==> src/rtl/cplx_rot_acc_if.sv <==
// Command/status bundle for the complex rotate/accumulate engine.
interface cplx_rot_acc_if #(
  parameter int W  = 16,
  parameter int CW = 8
);
  logic          ld;
  logic          st;
  logic [1:0]    mode;
  logic          acc;
  logic [CW-1:0] cnt;
  logic [W-1:0]  xre;
  logic [W-1:0]  xim;
  logic [W-1:0]  qre;
  logic [W-1:0]  qim;
  logic          busy;
  logic          done;
  logic          ovf;

  modport master (output ld, st, mode, acc, cnt, xre, xim,
                  input  qre, qim, busy, done, ovf);
  modport slave  (input  ld, st, mode, acc, cnt, xre, xim,
                  output qre, qim, busy, done, ovf);
endinterface

==> src/rtl/cplx_rot_acc.sv <==
// Multi-step complex rotate (x j^k) / accumulate engine with start/busy/done handshake.
// Define CPLX_ROT_SAT_EN to saturate overflowing components instead of wrapping.

// Reduces one W+1-bit component to W bits and flags overflow.
module cplx_rot_red #(
  parameter int W = 16
) (
  input  logic [W:0]   v,
  output logic [W-1:0] r,
  output logic         o
);
  always_comb begin
    o = v[W] ^ v[W-1];
    r = v[W-1:0];
`ifdef CPLX_ROT_SAT_EN
    if (o) r = v[W] ? {1'b1, {(W-1){1'b0}}} : {1'b0, {(W-1){1'b1}}};
`endif
  end
endmodule

module cplx_rot_acc #(
  parameter int W  = 16,
  parameter int CW = 8
) (
  input  logic           clk,
  input  logic           rst,
  cplx_rot_acc_if.slave  bus
);
  localparam int NUM_LANES = 2;  // lane 0 = real, lane 1 = imag

  typedef enum logic [1:0] {IDLE, RUN, DONE} state_t;
  state_t state, nxt;

  logic [CW-1:0]        ctr;
  logic [1:0]           mode_s;
  logic                 acc_s;
  logic signed [W-1:0]  xre_s, xim_s, qre_r, qim_r;
  logic                 ovf_r;
  logic                 busy_o, done_o;

  logic signed [W:0]    sre, sim, rre, rim, nre, nim;
  logic [NUM_LANES-1:0][W:0]   wide;
  logic [NUM_LANES-1:0][W-1:0] red;
  logic [NUM_LANES-1:0]        lovf;

  function automatic logic signed [W:0] sx(input logic signed [W-1:0] a);
    return {a[W-1], a};
  endfunction

  // State register
  always_ff @(posedge clk) begin
    if (rst) state <= IDLE;
    else     state <= nxt;
  end

  // Next state
  always_comb begin
    nxt = state;
    case (state)
      IDLE:    if (!bus.ld && bus.st) nxt = (bus.cnt == '0) ? DONE : RUN;
      RUN:     if (ctr == CW'(1)) nxt = DONE;
      DONE:    nxt = IDLE;
      default: nxt = IDLE;
    endcase
  end

  // Outputs decode from registered state only
  always_comb begin
    busy_o = (state == RUN);
    done_o = (state == DONE);
  end

  // One step: rotate source by j^mode at W+1 bits, optionally add to Q
  always_comb begin
    sre = acc_s ? sx(xre_s) : sx(qre_r);
    sim = acc_s ? sx(xim_s) : sx(qim_r);
    case (mode_s)
      2'd0:    begin rre = sre;  rim = sim;  end
      2'd1:    begin rre = -sim; rim = sre;  end
      2'd2:    begin rre = -sre; rim = -sim; end
      default: begin rre = sim;  rim = -sre; end
    endcase
    nre = acc_s ? sx(qre_r) + rre : rre;
    nim = acc_s ? sx(qim_r) + rim : rim;
    wide[0] = nre;
    wide[1] = nim;
  end

  for (genvar l = 0; l < NUM_LANES; l++) begin : g_lane
    cplx_rot_red #(.W(W)) u_red (.v(wide[l]), .r(red[l]), .o(lovf[l]));
  end

  always_ff @(posedge clk) begin
    if (rst) begin
      qre_r  <= '0;
      qim_r  <= '0;
      ovf_r  <= 1'b0;
      ctr    <= '0;
      mode_s <= '0;
      acc_s  <= 1'b0;
      xre_s  <= '0;
      xim_s  <= '0;
    end else begin
      case (state)
        IDLE: begin
          if (bus.ld) begin
            qre_r <= bus.xre;
            qim_r <= bus.xim;
            ovf_r <= 1'b0;
          end else if (bus.st) begin
            mode_s <= bus.mode;
            acc_s  <= bus.acc;
            xre_s  <= bus.xre;
            xim_s  <= bus.xim;
            ctr    <= bus.cnt;
          end
        end
        RUN: begin
          qre_r <= red[0];
          qim_r <= red[1];
          ovf_r <= ovf_r | (|lovf);
          ctr   <= ctr - CW'(1);
        end
        default: ;
      endcase
    end
  end

  assign bus.qre  = qre_r;
  assign bus.qim  = qim_r;
  assign bus.ovf  = ovf_r;
  assign bus.busy = busy_o;
  assign bus.done = done_o;
endmodule

==> src/flat_wrapper.sv <==
// flat-port wrapper written by rule: the top's interface ports become plain ports
module cplx_rot_acc_flat 
#(
  parameter int W  = 16,
  parameter int CW = 8
)
  (clk, rst, bus_ld, bus_st, bus_mode, bus_acc, bus_cnt, bus_xre, bus_xim, bus_qre, bus_qim, bus_busy, bus_done, bus_ovf);
  cplx_rot_acc_if #(.W(W), .CW(CW)) bus_i ();
  input  logic clk;
  input  logic rst;
  input wire logic [$bits(bus_i.ld)-1:0] bus_ld;
  input wire logic [$bits(bus_i.st)-1:0] bus_st;
  input wire logic [$bits(bus_i.mode)-1:0] bus_mode;
  input wire logic [$bits(bus_i.acc)-1:0] bus_acc;
  input wire logic [$bits(bus_i.cnt)-1:0] bus_cnt;
  input wire logic [$bits(bus_i.xre)-1:0] bus_xre;
  input wire logic [$bits(bus_i.xim)-1:0] bus_xim;
  output wire logic [$bits(bus_i.qre)-1:0] bus_qre;
  output wire logic [$bits(bus_i.qim)-1:0] bus_qim;
  output wire logic [$bits(bus_i.busy)-1:0] bus_busy;
  output wire logic [$bits(bus_i.done)-1:0] bus_done;
  output wire logic [$bits(bus_i.ovf)-1:0] bus_ovf;
  assign bus_i.ld = bus_ld;
  assign bus_i.st = bus_st;
  assign bus_i.mode = bus_mode;
  assign bus_i.acc = bus_acc;
  assign bus_i.cnt = bus_cnt;
  assign bus_i.xre = bus_xre;
  assign bus_i.xim = bus_xim;
  assign bus_qre = bus_i.qre;
  assign bus_qim = bus_i.qim;
  assign bus_busy = bus_i.busy;
  assign bus_done = bus_i.done;
  assign bus_ovf = bus_i.ovf;
  cplx_rot_acc #(.W(W), .CW(CW)) u_core (.clk(clk), .rst(rst), .bus(bus_i));
endmodule
==> config.mk <==
export PLATFORM = asap7
export DESIGN_NAME = cplx_rot_acc_flat
export DESIGN_NICKNAME = d
export VERILOG_FILES = /design/src/rtl/cplx_rot_acc_if.sv /design/src/rtl/cplx_rot_acc.sv /design/src/flat_wrapper.sv
export SDC_FILE = /design/constraint.sdc
export NUM_CORES = 1
export LEC_CHECK = 0
export ABC_AREA = 1
export ABC_CLOCK_PERIOD_IN_PS = 710
export BUFFER_PORTS_ARGS = -buffer_cell BUFx2_ASAP7_75t_R
export CAP_MARGIN = 20
export CORE_MARGIN = 2
export CORE_UTILIZATION = 50
export CORNER = BC
export DETAILED_ROUTE_END_ITERATION = 12
export HOLD_SLACK_MARGIN = 5.0
export PLACE_DENSITY_LB_ADDON = 0.1
export SLEW_MARGIN = 10
export SYNTH_ARGS = -nofsm -noshare
export SYNTH_HDL_FRONTEND = slang
export SYNTH_SLANG_ARGS = --single-unit
==> constraint.sdc <==
# times in ps, capacitances in fF
create_clock -name clk -period 710 [get_ports clk]
set_clock_uncertainty 10 [all_clocks]
set_input_delay 35.5 -clock clk [delete_from_list [all_inputs] [get_ports clk]]
set_output_delay 35.5 -clock clk [all_outputs]
set_load 0.5 [all_outputs]
==> results.sh, run 1 <==
export IMPL_grt_pass1_vias=9436
export IMPL_fp_dieH_um=20.4
export IMPL_r2r_slack_ps=174
export IMPL_synth_area_um2=135
export IMPL_dp_hpwl_um=2520
export IMPL_root_buffer="BUFx4"
export IMPL_max_slew_margin_rel_pct=49.2
export IMPL_synth_top_cell_area_share_pct=16.8
export IMPL_ir_drop_v=0.00181
export IMPL_status="complete, no violations"
export IMPL_clk_insertion_delay_late_ps=51
export IMPL_path_max_fanout=44
export IMPL_yosys_warnings=1
export IMPL_gp_congestion=0.589
export IMPL_drt_iter0_drc=187
export IMPL_fin_setup_tns_ps=0
export IMPL_start_kind="flip-flop"
export IMPL_period_share_pct=75.5
export IMPL_rows=60
export IMPL_crit_type="reg -> reg"
export IMPL_wl_per_cell_um=2.22
export IMPL_critPathCaptureType="flip-flop"
export IMPL_clockPowerShare_pct=13.3
export IMPL_fin_area_um2=146
export IMPL_core_area_um2=265
export IMPL_hold_viol=0
export IMPL_grt_pass1_wl_um=5060
export IMPL_synth_nets=1277
export IMPL_tritoncts="done"
export IMPL_cts_htree_levels=3
export IMPL_layout_area_overhead_vs_synth_pct=8.34
export IMPL_tightest_slew_ps=163
export IMPL_report_final_slew_viol_count=0
export IMPL_post_place_ws_ps=196
export IMPL_antenna_diode_count=0
export IMPL_numCtsBuffers=9
export IMPL_vias_per_cell=7.26
export IMPL_p_int_mw=0.436
export IMPL_start_util_pct=51.0
export IMPL_syn_avg_cell_area_um2=0.110
export IMPL_numPortBuffers=81
export IMPL_clockBufferDepth=2
export IMPL_clock_sinks=78
export IMPL_fmax_mhz=1870
export IMPL_drc=0
export IMPL_cts_clk_slew_worst_paths_ps=21
export IMPL_via_count=10594
export IMPL_timing_rr_end="u_core.bus.ovf"
export IMPL_ys_seq_area_share_pct=16.8
export IMPL_power_share_sequential_pct=25.1
export IMPL_synth_top_cell_by_area="DFFHQNx1"
export IMPL_synthDistinctLibCells=40
export IMPL_synth_seq_cells=78
export IMPL_grt_use_total_pct=9.39
export IMPL_synthTopCellsByArea="DFFHQNx1 (17%), NAND2x1 (12%), AO21x1 (7.3%)"
export IMPL_grt_overflow_total=0
export IMPL_hp_class="in -> reg"
export IMPL_critPathLaunch="u_core.acc_s"
export IMPL_dieWidth_um=20.4
export IMPL_p_sw_mw=0.381
export IMPL_crit_required_ps=736
export IMPL_drtPass1Iterations=4
export IMPL_layout_commonest_cell="NAND2x1"
export IMPL_rr_worst_depth=20
export IMPL_layout_nets=1387
export IMPL_placed_area_um2=140
export IMPL_finalWirelength_um=3250
export IMPL_timing_rr_start="u_core.acc_s"
export IMPL_stdcell_count=1460
export IMPL_power_density_nw_per_um2=5580
export IMPL_ios=82
export IMPL_grt_setup_unrepaired="no"
export IMPL_crit_end="u_core.bus.ovf"
export IMPL_synthCells=1225
export IMPL_most_common_layout_cells="NAND2x1 (192), INVx1 (162), BUFx2 (148)"
export IMPL_post_cts_setup_buffer_count=0
export IMPL_arrival_ps=563
export IMPL_cap_viol_max_count=0
export IMPL_power_leakage_nw=93.5
export IMPL_setup_ws_ps=174
export IMPL_hold_ws_ps=8.01
export IMPL_p_comb_share_pct=61.6
export IMPL_dpl_cell_count=1379
export IMPL_drtAntennaViolNets=0
export IMPL_switching_share_pct=46.6
export IMPL_drive_gt1_share_pct=31.2
export IMPL_grt_max_degree=53
export IMPL_setup_viol=0
export IMPL_die_area_um2=418
export IMPL_fin_crit_ps=536
-- sequential cells by signal, indices dropped and copies added, names as in the netlist --
name            count
u_core.state        2
u_core.acc_s        1
u_core.mode_s       2
u_core.ctr          8
u_core.xre_s       16
u_core.xim_s       16
u_core.bus.qre     16
u_core.bus.ovf      1
u_core.bus.qim     16
-- stage by stage --
stage               total power [mW]  util (%)
floorplan                      0.654         -
global placement               0.704      52.8
detailed placement             0.705      52.8
CTS                            0.819      55.2
global route                   0.848      55.2
finish                         0.817      55.2
-- how the worst min path moves through the flow --
stage / cells past startpoint / start / endpoint / slack, ps
after floorplan: 1 / u_core.xim_s[13] / u_core.xim_s[13] / 24
after global placement: 1 / u_core.xim_s[13] / u_core.xim_s[13] / 26
after detailed placement: 1 / u_core.xim_s[13] / u_core.xim_s[13] / 26
after CTS: 3 / bus_xre[13] / u_core.xre_s[13] / 5
after global routing: 3 / bus_xre[10] / u_core.xre_s[10] / 6
final: 3 / bus_xre[10] / u_core.xre_s[10] / 8
-- timing repair --
action                                  CTS  global route
endpoints found under the setup margin    0             0
hold buffers                             63             2
gates resized for setup                   0             0
hold endpoints to repair                 58             2
-- logic make-up after synthesis --
kind of cell	synth area share, %
AND/OR/NAND/NOR	31.6
AO/OA/AOI/OAI	34.6
buffers and inverters	9.70
flip-flops	16.8
XOR/XNOR	6.31
adder cells (fa/ha/maj)	0.852
-- power by group through the flow --
| stage | combinational, mW | clock [mW] | sequential [mW] |
|---|---|---|---|
| 2_1_floorplan | 0.446 | 0 | 0.207 |
| 3_3_place_gp | 0.493 | 0 | 0.211 |
| 3_5_place_dp | 0.494 | 0 | 0.211 |
| 4_1_cts | 0.503 | 0.111 | 0.205 |
| 5_1_grt | 0.527 | 0.115 | 0.206 |
| 6_report | 0.504 | 0.109 | 0.205 |
-- final cells by class --
type	instances	area (um^2)
inverter	173	7.77
multi-input combinational	917	99.3
timing repair buffer	156	11.5
sequential	78	22.8
clock inverter	4	0.379
clock buffer	12	1.18
fill	1555	119
tap	120	3.50
-- critical path, stage by stage, from the launching register on --
cell and delay, ps:
DFFHQNx3 70, BUFx3 44, NAND2x1 35, NAND2x1 23
NAND2x1 21, NOR2x2 19, NAND2x2 22, NOR2x1 17
XOR2x2 29, NAND2x1 9, NAND3x1 26, XOR2x2 36
NOR2x1 15, AOI21x1 14, OAI21x1 13, AOI21x1 13
AND2x2 17, OAI21x1 10, XOR2x2 29, OAI21x1 8
AOI21x1 11
-- routing by layer --
metal | global-route usage [%] | wire length [um]
M6 | 0 | 0
M4 | 1.93 | 264
M3 | 17.8 | 1500
M7 | 0 | 0
M5 | 1.53 | 70
M2 | 24.3 | 1420
-- synth_stat cells, drive strengths merged --
master	n
NAND2	212
INV	173
NOR2	121
AO21	113
OA21	95
OAI21	79
DFFHQN	78
AOI21	70
BUF	57
XOR2	46
NAND3	34
AND2	30
OA211	22
AOI221	17
AND3	16
AOI22	11
AO22	7
AO32	7
NOR3	7
XNOR2	7
FA	5
OR2	5
AND4	3
OR4	3
AO221	2
OR3	2
AOI211	1
MAJ	1
OR5	1
(Power assumes the default switching activity.)
==> inputs of run 2 (changes only) <==
--- a/config.mk
+++ b/config.mk
@@ -6,7 +6,7 @@
 export NUM_CORES = 1
 export LEC_CHECK = 0
 export ABC_AREA = 1
-export ABC_CLOCK_PERIOD_IN_PS = 710
+export ABC_CLOCK_PERIOD_IN_PS = 489
 export BUFFER_PORTS_ARGS = -buffer_cell BUFx2_ASAP7_75t_R
 export CAP_MARGIN = 20
 export CORE_MARGIN = 2
==> constraint.sdc (replaced) <==
# times in ps, capacitances in fF
create_clock -name clk -period 489 [get_ports clk]
set_clock_uncertainty 10 [all_clocks]
set_input_delay 24.45 -clock clk [delete_from_list [all_inputs] [get_ports clk]]
set_output_delay 24.45 -clock clk [all_outputs]
set_load 0.5 [all_outputs]
==> results.sh, run 2 (synthesis gave the netlist of run 1 again) <==
export IMPL_status="complete, no violations"
export IMPL_drc=0
export IMPL_slowest_stage="DFFHQNx3"
export IMPL_core_area_um2=265
export IMPL_power_density_nw_per_um2=8170
export IMPL_grt_overflow_total=0
export IMPL_die_area_um2=418
export IMPL_start_util_pct=51.0
export IMPL_crit_type="reg -> reg"
export IMPL_critPathCaptureType="flip-flop"
export IMPL_clock_sinks=78
export IMPL_cp_num_buf_inv=1
export IMPL_dieWidth_um=20.4
export IMPL_p_sw_mw=0.561
export IMPL_power_leakage_nw=97.7
export IMPL_arrival_ps=504
export IMPL_grt_setup_unrepaired="no"
export IMPL_r2r_slack_ps=13
export IMPL_clk_insertion_delay_late_ps=51
export IMPL_p_comb_share_pct=60.1
export IMPL_clockBufferDepth=2
export IMPL_setup_viol=0
export IMPL_cts_clk_slew_worst_paths_ps=22
export IMPL_grt_pass1_wl_um=5220
export IMPL_clockPowerShare_pct=15.8
export IMPL_gp_congestion=0.611
export IMPL_cpLargestDelayFamily="simple AND/OR/NAND/NOR gates"
export IMPL_numPortBuffers=81
export IMPL_hp_class="in -> reg"
export IMPL_slowest_delay_ps=71
export IMPL_ios=82
export IMPL_min_from="bus_xre[13]"
export IMPL_switching_share_pct=45.3
export IMPL_layout_nets=1443
export IMPL_path_max_fanout=24
export IMPL_crit_chain="BUFx6f, NAND2x1, OAI21x1, NAND2x1, NOR2x2, NAND2x2, NOR2x1, XOR2x2, NAND2x1, NAND3x1, XOR2x2, NOR2x1, AOI21x1, OAI21x1, AOI21x1, AND2x2, OAI21x1, XOR2x2, OAI21x1, AOI21x1"
export IMPL_post_cts_resized=0
export IMPL_crit_required_ps=517
export IMPL_report_final_slew_viol_count=0
export IMPL_timing_rr_start="u_core.acc_s"
export IMPL_fin_setup_tns_ps=0
export IMPL_period_share_pct=97.4
export IMPL_grt_use_total_pct=9.64
export IMPL_tightest_slew_ps=134
export IMPL_hold_viol=0
export IMPL_crit_top_cell="OAI21x1"
export IMPL_tritoncts="done"
export IMPL_power_share_sequential_pct=24.0
export IMPL_dp_hpwl_um=2590
export IMPL_grt_pass1_vias=10030
export IMPL_numCtsBuffers=9
export IMPL_ctsHoldBuffers=108
export IMPL_cap_viol_max_count=0
export IMPL_vias_per_cell=7.28
export IMPL_fmax_mhz=2100
export IMPL_finalWirelength_um=3330
export IMPL_drtPass1Iterations=3
export IMPL_antenna_diode_count=0
export IMPL_grt_max_degree=34
export IMPL_fin_crit_ps=476
export IMPL_holdPathStages=4
export IMPL_start_kind="flip-flop"
export IMPL_drt_iter0_drc=201
export IMPL_ir_drop_v=0.00245
export IMPL_rows=60
export IMPL_whs_endpoint="u_core.xre_s[13]"
export IMPL_timing_rr_end="u_core.bus.ovf"
export IMPL_fp_dieH_um=20.4
export IMPL_layout_area_overhead_vs_synth_pct=12.2
export IMPL_drtAntennaViolNets=0
export IMPL_wl_per_cell_um=2.20
export IMPL_cts_htree_levels=3
export IMPL_total_power_mw=1.24
export IMPL_critPathLaunch="u_core.acc_s"
export IMPL_most_common_layout_cells="NAND2x1 (192), BUFx2 (192), INVx1 (162)"
export IMPL_max_slew_margin_rel_pct=58.3
export IMPL_via_count=11037
export IMPL_post_cts_setup_buffer_count=0
export IMPL_drive_gt1_share_pct=34.0
export IMPL_p_int_mw=0.678
export IMPL_rr_worst_depth=20
export IMPL_root_buffer="BUFx4"
run 2: cell types whose count changed in the layout (fill, tap and decap cells not counted), sizes merged:
cell     previous run  this run
BUF               168       224
CKINVDC             0         1
INV               177       176
run 2: worst max path at each step:
| stage | endpoint | slack, ps | cells past startpoint |
|---|---|---|---|
| 6_report | u_core.bus.ovf | 13 | 20 |
| 5_1_grt | u_core.bus.ovf | 1 | 20 |
| 4_1_cts | u_core.bus.ovf | 22 | 20 |
| 3_5_place_dp | u_core.bus.ovf | 27 | 23 |
| 3_3_place_gp | u_core.bus.ovf | 29 | 23 |
| 2_1_floorplan | u_core.bus.ovf | 50 | 23 |
run 2: layout make-up:
class	instances	area, um^2
Multi-Input combinational cell	917	99.3
Clock buffer	12	1.66
Timing Repair Buffer	212	16.0
Clock inverter	4	0.612
Sequential cell	78	22.8
Tap cell	120	3.50
Inverter	173	7.77
Fill cell	1548	113
run 2: worst min-delay path, delay by kind of cell:
family / cells / cell delay [ps]
AO/OA/AOI/OAI: 1 / 21
buffers and inverters: 3 / 35
run 2: per-stage QoR:
| stage | hold slack (ps) | instance area, um^2 | util (%) | setup WS, ps | cells |
|---|---|---|---|---|---|
| finish | 7.32 | 152 | 57.2 | 12.5 | 1516 |
| global route | 5.15 | 152 | 57.2 | 1.03 | 1516 |
| CTS | 5.31 | 151 | 57.1 | 22.5 | 1514 |
| detailed placement | 27.4 | 141 | 53.3 | 27.4 | 1390 |
| global placement | 27.2 | 141 | 53.3 | 29.0 | 1390 |
| floorplan | 20.0 | 135 | - | 49.9 | 1225 |
run 2: power groups by stage:
stage | Sequential [mW] | Combinational [mW] | Clock [mW]
after floorplan | 0.301 | 0.648 | 0
after global placement | 0.307 | 0.721 | 0
after detailed placement | 0.307 | 0.722 | 0
after CTS | 0.298 | 0.745 | 0.198
after global routing | 0.299 | 0.780 | 0.205
final | 0.298 | 0.745 | 0.196
run 2: layer usage:
layer | wire (um) | share of wire [%] | GRT usage, %
M7 | 0 | 0 | 0
M6 | 0 | 0 | 0
M5 | 62 | 1.9 | 1.40
M4 | 314 | 9.4 | 2.09
M3 | 1590 | 48 | 19.4
M2 | 1370 | 41 | 23.7
==> inputs of run 3 (changes only) <==
--- a/config.mk
+++ b/config.mk
@@ -5,10 +5,11 @@
 export SDC_FILE = /design/constraint.sdc
 export NUM_CORES = 1
 export LEC_CHECK = 0
-export ABC_AREA = 1
+export ABC_AREA = 0
 export ABC_CLOCK_PERIOD_IN_PS = 489
 export BUFFER_PORTS_ARGS = -buffer_cell BUFx2_ASAP7_75t_R
 export CAP_MARGIN = 20
+export CORE_ASPECT_RATIO = 0.75
 export CORE_MARGIN = 2
 export CORE_UTILIZATION = 50
 export CORNER = BC
==> results.sh, run 3 <==
export IMPL_layout_area_overhead_vs_synth_pct=14.6
export IMPL_p_comb_share_pct=61.6
export IMPL_hp_class="in -> reg"
export IMPL_grt_setup_unrepaired="yes"
export IMPL_clockBufferDepth=2
export IMPL_synthCells=1118
export IMPL_dieWidth_um=22.7
export IMPL_core_area_um2=256
export IMPL_syn_avg_cell_area_um2=0.117
export IMPL_fp_dieH_um=18.0
export IMPL_crit_required_ps=522
export IMPL_antenna_diode_count=0
export IMPL_yosys_warnings=1
export IMPL_finalWirelength_um=3560
export IMPL_start_kind="flip-flop"
export IMPL_drt_iter0_drc=234
export IMPL_fin_crit_ps=482
export IMPL_p_int_mw=0.793
export IMPL_tritoncts="done"
export IMPL_root_buffer="BUFx4"
export IMPL_async_reset_ff_share_pct=0
export IMPL_via_count=11687
export IMPL_power_share_sequential_pct=23.4
export IMPL_clock_sinks=78
export IMPL_layout_nets=1360
export IMPL_total_power_mw=1.32
export IMPL_grt_overflow_total=0
export IMPL_ys_flop_type="DFFHQNx1"
export IMPL_most_common_layout_cells="BUFx2 (194), AO21x1 (94), INVx1 (88)"
export IMPL_max_slew_margin_rel_pct=27.1
export IMPL_die_area_um2=407
export IMPL_power_density_nw_per_um2=8860
export IMPL_synth_area_um2=130
export IMPL_placed_area_um2=139
export IMPL_final_fill_count=1477
export IMPL_r2r_slack_ps=7
export IMPL_slowest_stage="DFFHQNx2"
export IMPL_tightest_slew_ps=233
export IMPL_drive_gt1_share_pct=47.9
export IMPL_arrival_ps=515
export IMPL_p_sw_mw=0.531
export IMPL_period_share_pct=98.5
export IMPL_crit_chain="BUFx6f, BUFx3, OA21x2, OR3x1, OA211x2, OA22x2, MAJx2, FAx1, INVx1, AO221x1, NAND3x1, MAJx2, AO21x2, AO32x1, AO211x2, AO32x1, XNOR2x2, AND2x2, XNOR2x2, OA211x2"
export IMPL_report_final_slew_viol_count=0
export IMPL_drc=0
export IMPL_synth_seq_cells=78
export IMPL_grt_pass1_vias=10100
export IMPL_cts_htree_levels=3
export IMPL_grt_max_degree=58
export IMPL_synth_top_cell_area_share_pct=17.4
export IMPL_fmax_mhz=2080
export IMPL_vias_per_cell=8.26
export IMPL_ys_seq_area_share_pct=17.4
export IMPL_numCtsBuffers=9
export IMPL_dp_hpwl_um=2630
export IMPL_layout_commonest_cell="BUFx2"
export IMPL_wl_per_cell_um=2.52
export IMPL_drtPass1Iterations=4
export IMPL_drt_m2_wl_um=1450
export IMPL_start_util_pct=51.0
export IMPL_cts_clk_slew_worst_paths_ps=22
export IMPL_grt_use_total_pct=10.3
export IMPL_synth_nets=1170
export IMPL_wl_m4_um=362
export IMPL_numPortBuffers=81
export IMPL_gp_congestion=0.598
export IMPL_path_max_fanout=6
export IMPL_setup_viol=0
export IMPL_grt_pass1_wl_um=5380
export IMPL_fin_area_um2=149
export IMPL_critPathCaptureType="flip-flop"
export IMPL_drtAntennaViolNets=0
export IMPL_ios=82
export IMPL_clockPowerShare_pct=15.0
export IMPL_clk_insertion_delay_late_ps=52
export IMPL_route_m3_wl_um=1680
export IMPL_ir_drop_v=0.00312
export IMPL_crit_type="reg -> reg"
export IMPL_synthTopCellsByArea="DFFHQNx1 (17%), XNOR2x2 (6.9%), OA211x2 (6.4%)"
export IMPL_slowest_delay_ps=57
export IMPL_rows=51
export IMPL_cap_viol_max_count=0
export IMPL_switching_share_pct=40.1
export IMPL_power_leakage_nw=98.6
export IMPL_synth_top_cell_by_area="DFFHQNx1"
export IMPL_yosysMostFrequentCell="AO21x1"
export IMPL_synth_common_cells="AO21x1 (95), INVx1 (90), AND2x2 (85), NAND2x1 (79), DFFHQNx1 (78)"
export IMPL_status="complete, no violations"
export IMPL_synthDistinctLibCells=48
export IMPL_hold_viol=0
-- run 3: cell types whose count changed in the layout (fill, tap and decap cells not counted), moves of 28 or more --
cell,previous run,this run
XNOR2x2,7,56
NAND2x1,192,78
AO221x1,2,30
INVx1,162,88
AND2x2,30,85
OA211x2,22,72
OA21x2,95,53
OAI21x1,79,14
AND3x1,16,49
BUFx3,17,68
NOR2x1,112,34
XOR2x2,44,7
-- run 3: cell families after synthesis --
family	synth area share [%]
compound gates	38.0
simple gates	25.9
buf+inv	8.64
flops	17.4
xor+xnor	8.01
fa+ha+maj	1.99
-- run 3: layout make-up --
type	instances	area [um^2]	share of cell area (%)
timing repair buffer	269	21.1	14.1
clock buffer	12	1.66	1.11
clock inverter	4	0.423	0.283
tap	102	2.97	1.99
inverter	90	3.98	2.66
sequential	78	22.8	15.2
multi-input combinational	860	96.5	64.6
-- run 3: timing repair --
action | in CTS | in global routing
hold endpoints to repair | 73 | 3
hold buffers | 109 | 3
endpoints found under the setup margin | 0 | 2
gates resized for setup | 0 | 4
setup buffers | 0 | 2
-- run 3: worst max-delay path, delay by kind of cell, from the launching register on --
family	cells	cell delay, ps
AOI/OAI and AO/OA	9	193
adders and majority gates	3	69
and+or+nand+nor	3	47
buffers and inverters	3	47
DFF	1	57
xor gates and xnor gates	2	46
-- run 3: through the flow --
step | utilization [%] | hold slack [ps] | worst slack (ps) | TNS [ps] | cells
after floorplan | - | 17.6 | -16.8 | -16.8 | 1118
after global placement | 54.3 | 33.9 | 9.18 | 0 | 1284
after detailed placement | 54.3 | 34.1 | 6.76 | 0 | 1284
after CTS | 58.2 | 5.08 | 7.65 | 0 | 1409
after global routing | 58.4 | 5.03 | -2.84 | -3.85 | 1415
final | 58.4 | 7.95 | 7.32 | 0 | 1415
-- run 3: final timing paths --
path,cells after the start,startpoint,endpoint
min reg2reg,2,u_core.ctr[7],u_core.ctr[7]
max,20,u_core.acc_s,u_core.bus.qim[14]
min,5,bus_xre[9],u_core.bus.qre[9]
max reg2reg,20,u_core.acc_s,u_core.bus.qim[14]
-- run 3: per-layer routing --
layer | vias up | share of wire [%] | global-route usage [%]
M2 | 6458 | 41 | 25.3
M3 | 727 | 47 | 20.3
M5 | 0 | 2.0 | 1.69
M1 | 4429 | - | -
M7 | - | 0 | 0
M6 | 0 | 0 | 0
M4 | 73 | 10 | 2.31
-- run 3: power groups by stage --
stage          clock (mW)  combinational, mW  sequential [mW]
6_report            0.199              0.816            0.310
5_1_grt             0.208              0.846            0.312
2_1_floorplan           0              0.684            0.302
3_5_place_dp            0              0.787            0.318
3_3_place_gp            0              0.786            0.318
4_1_cts             0.201              0.809            0.309
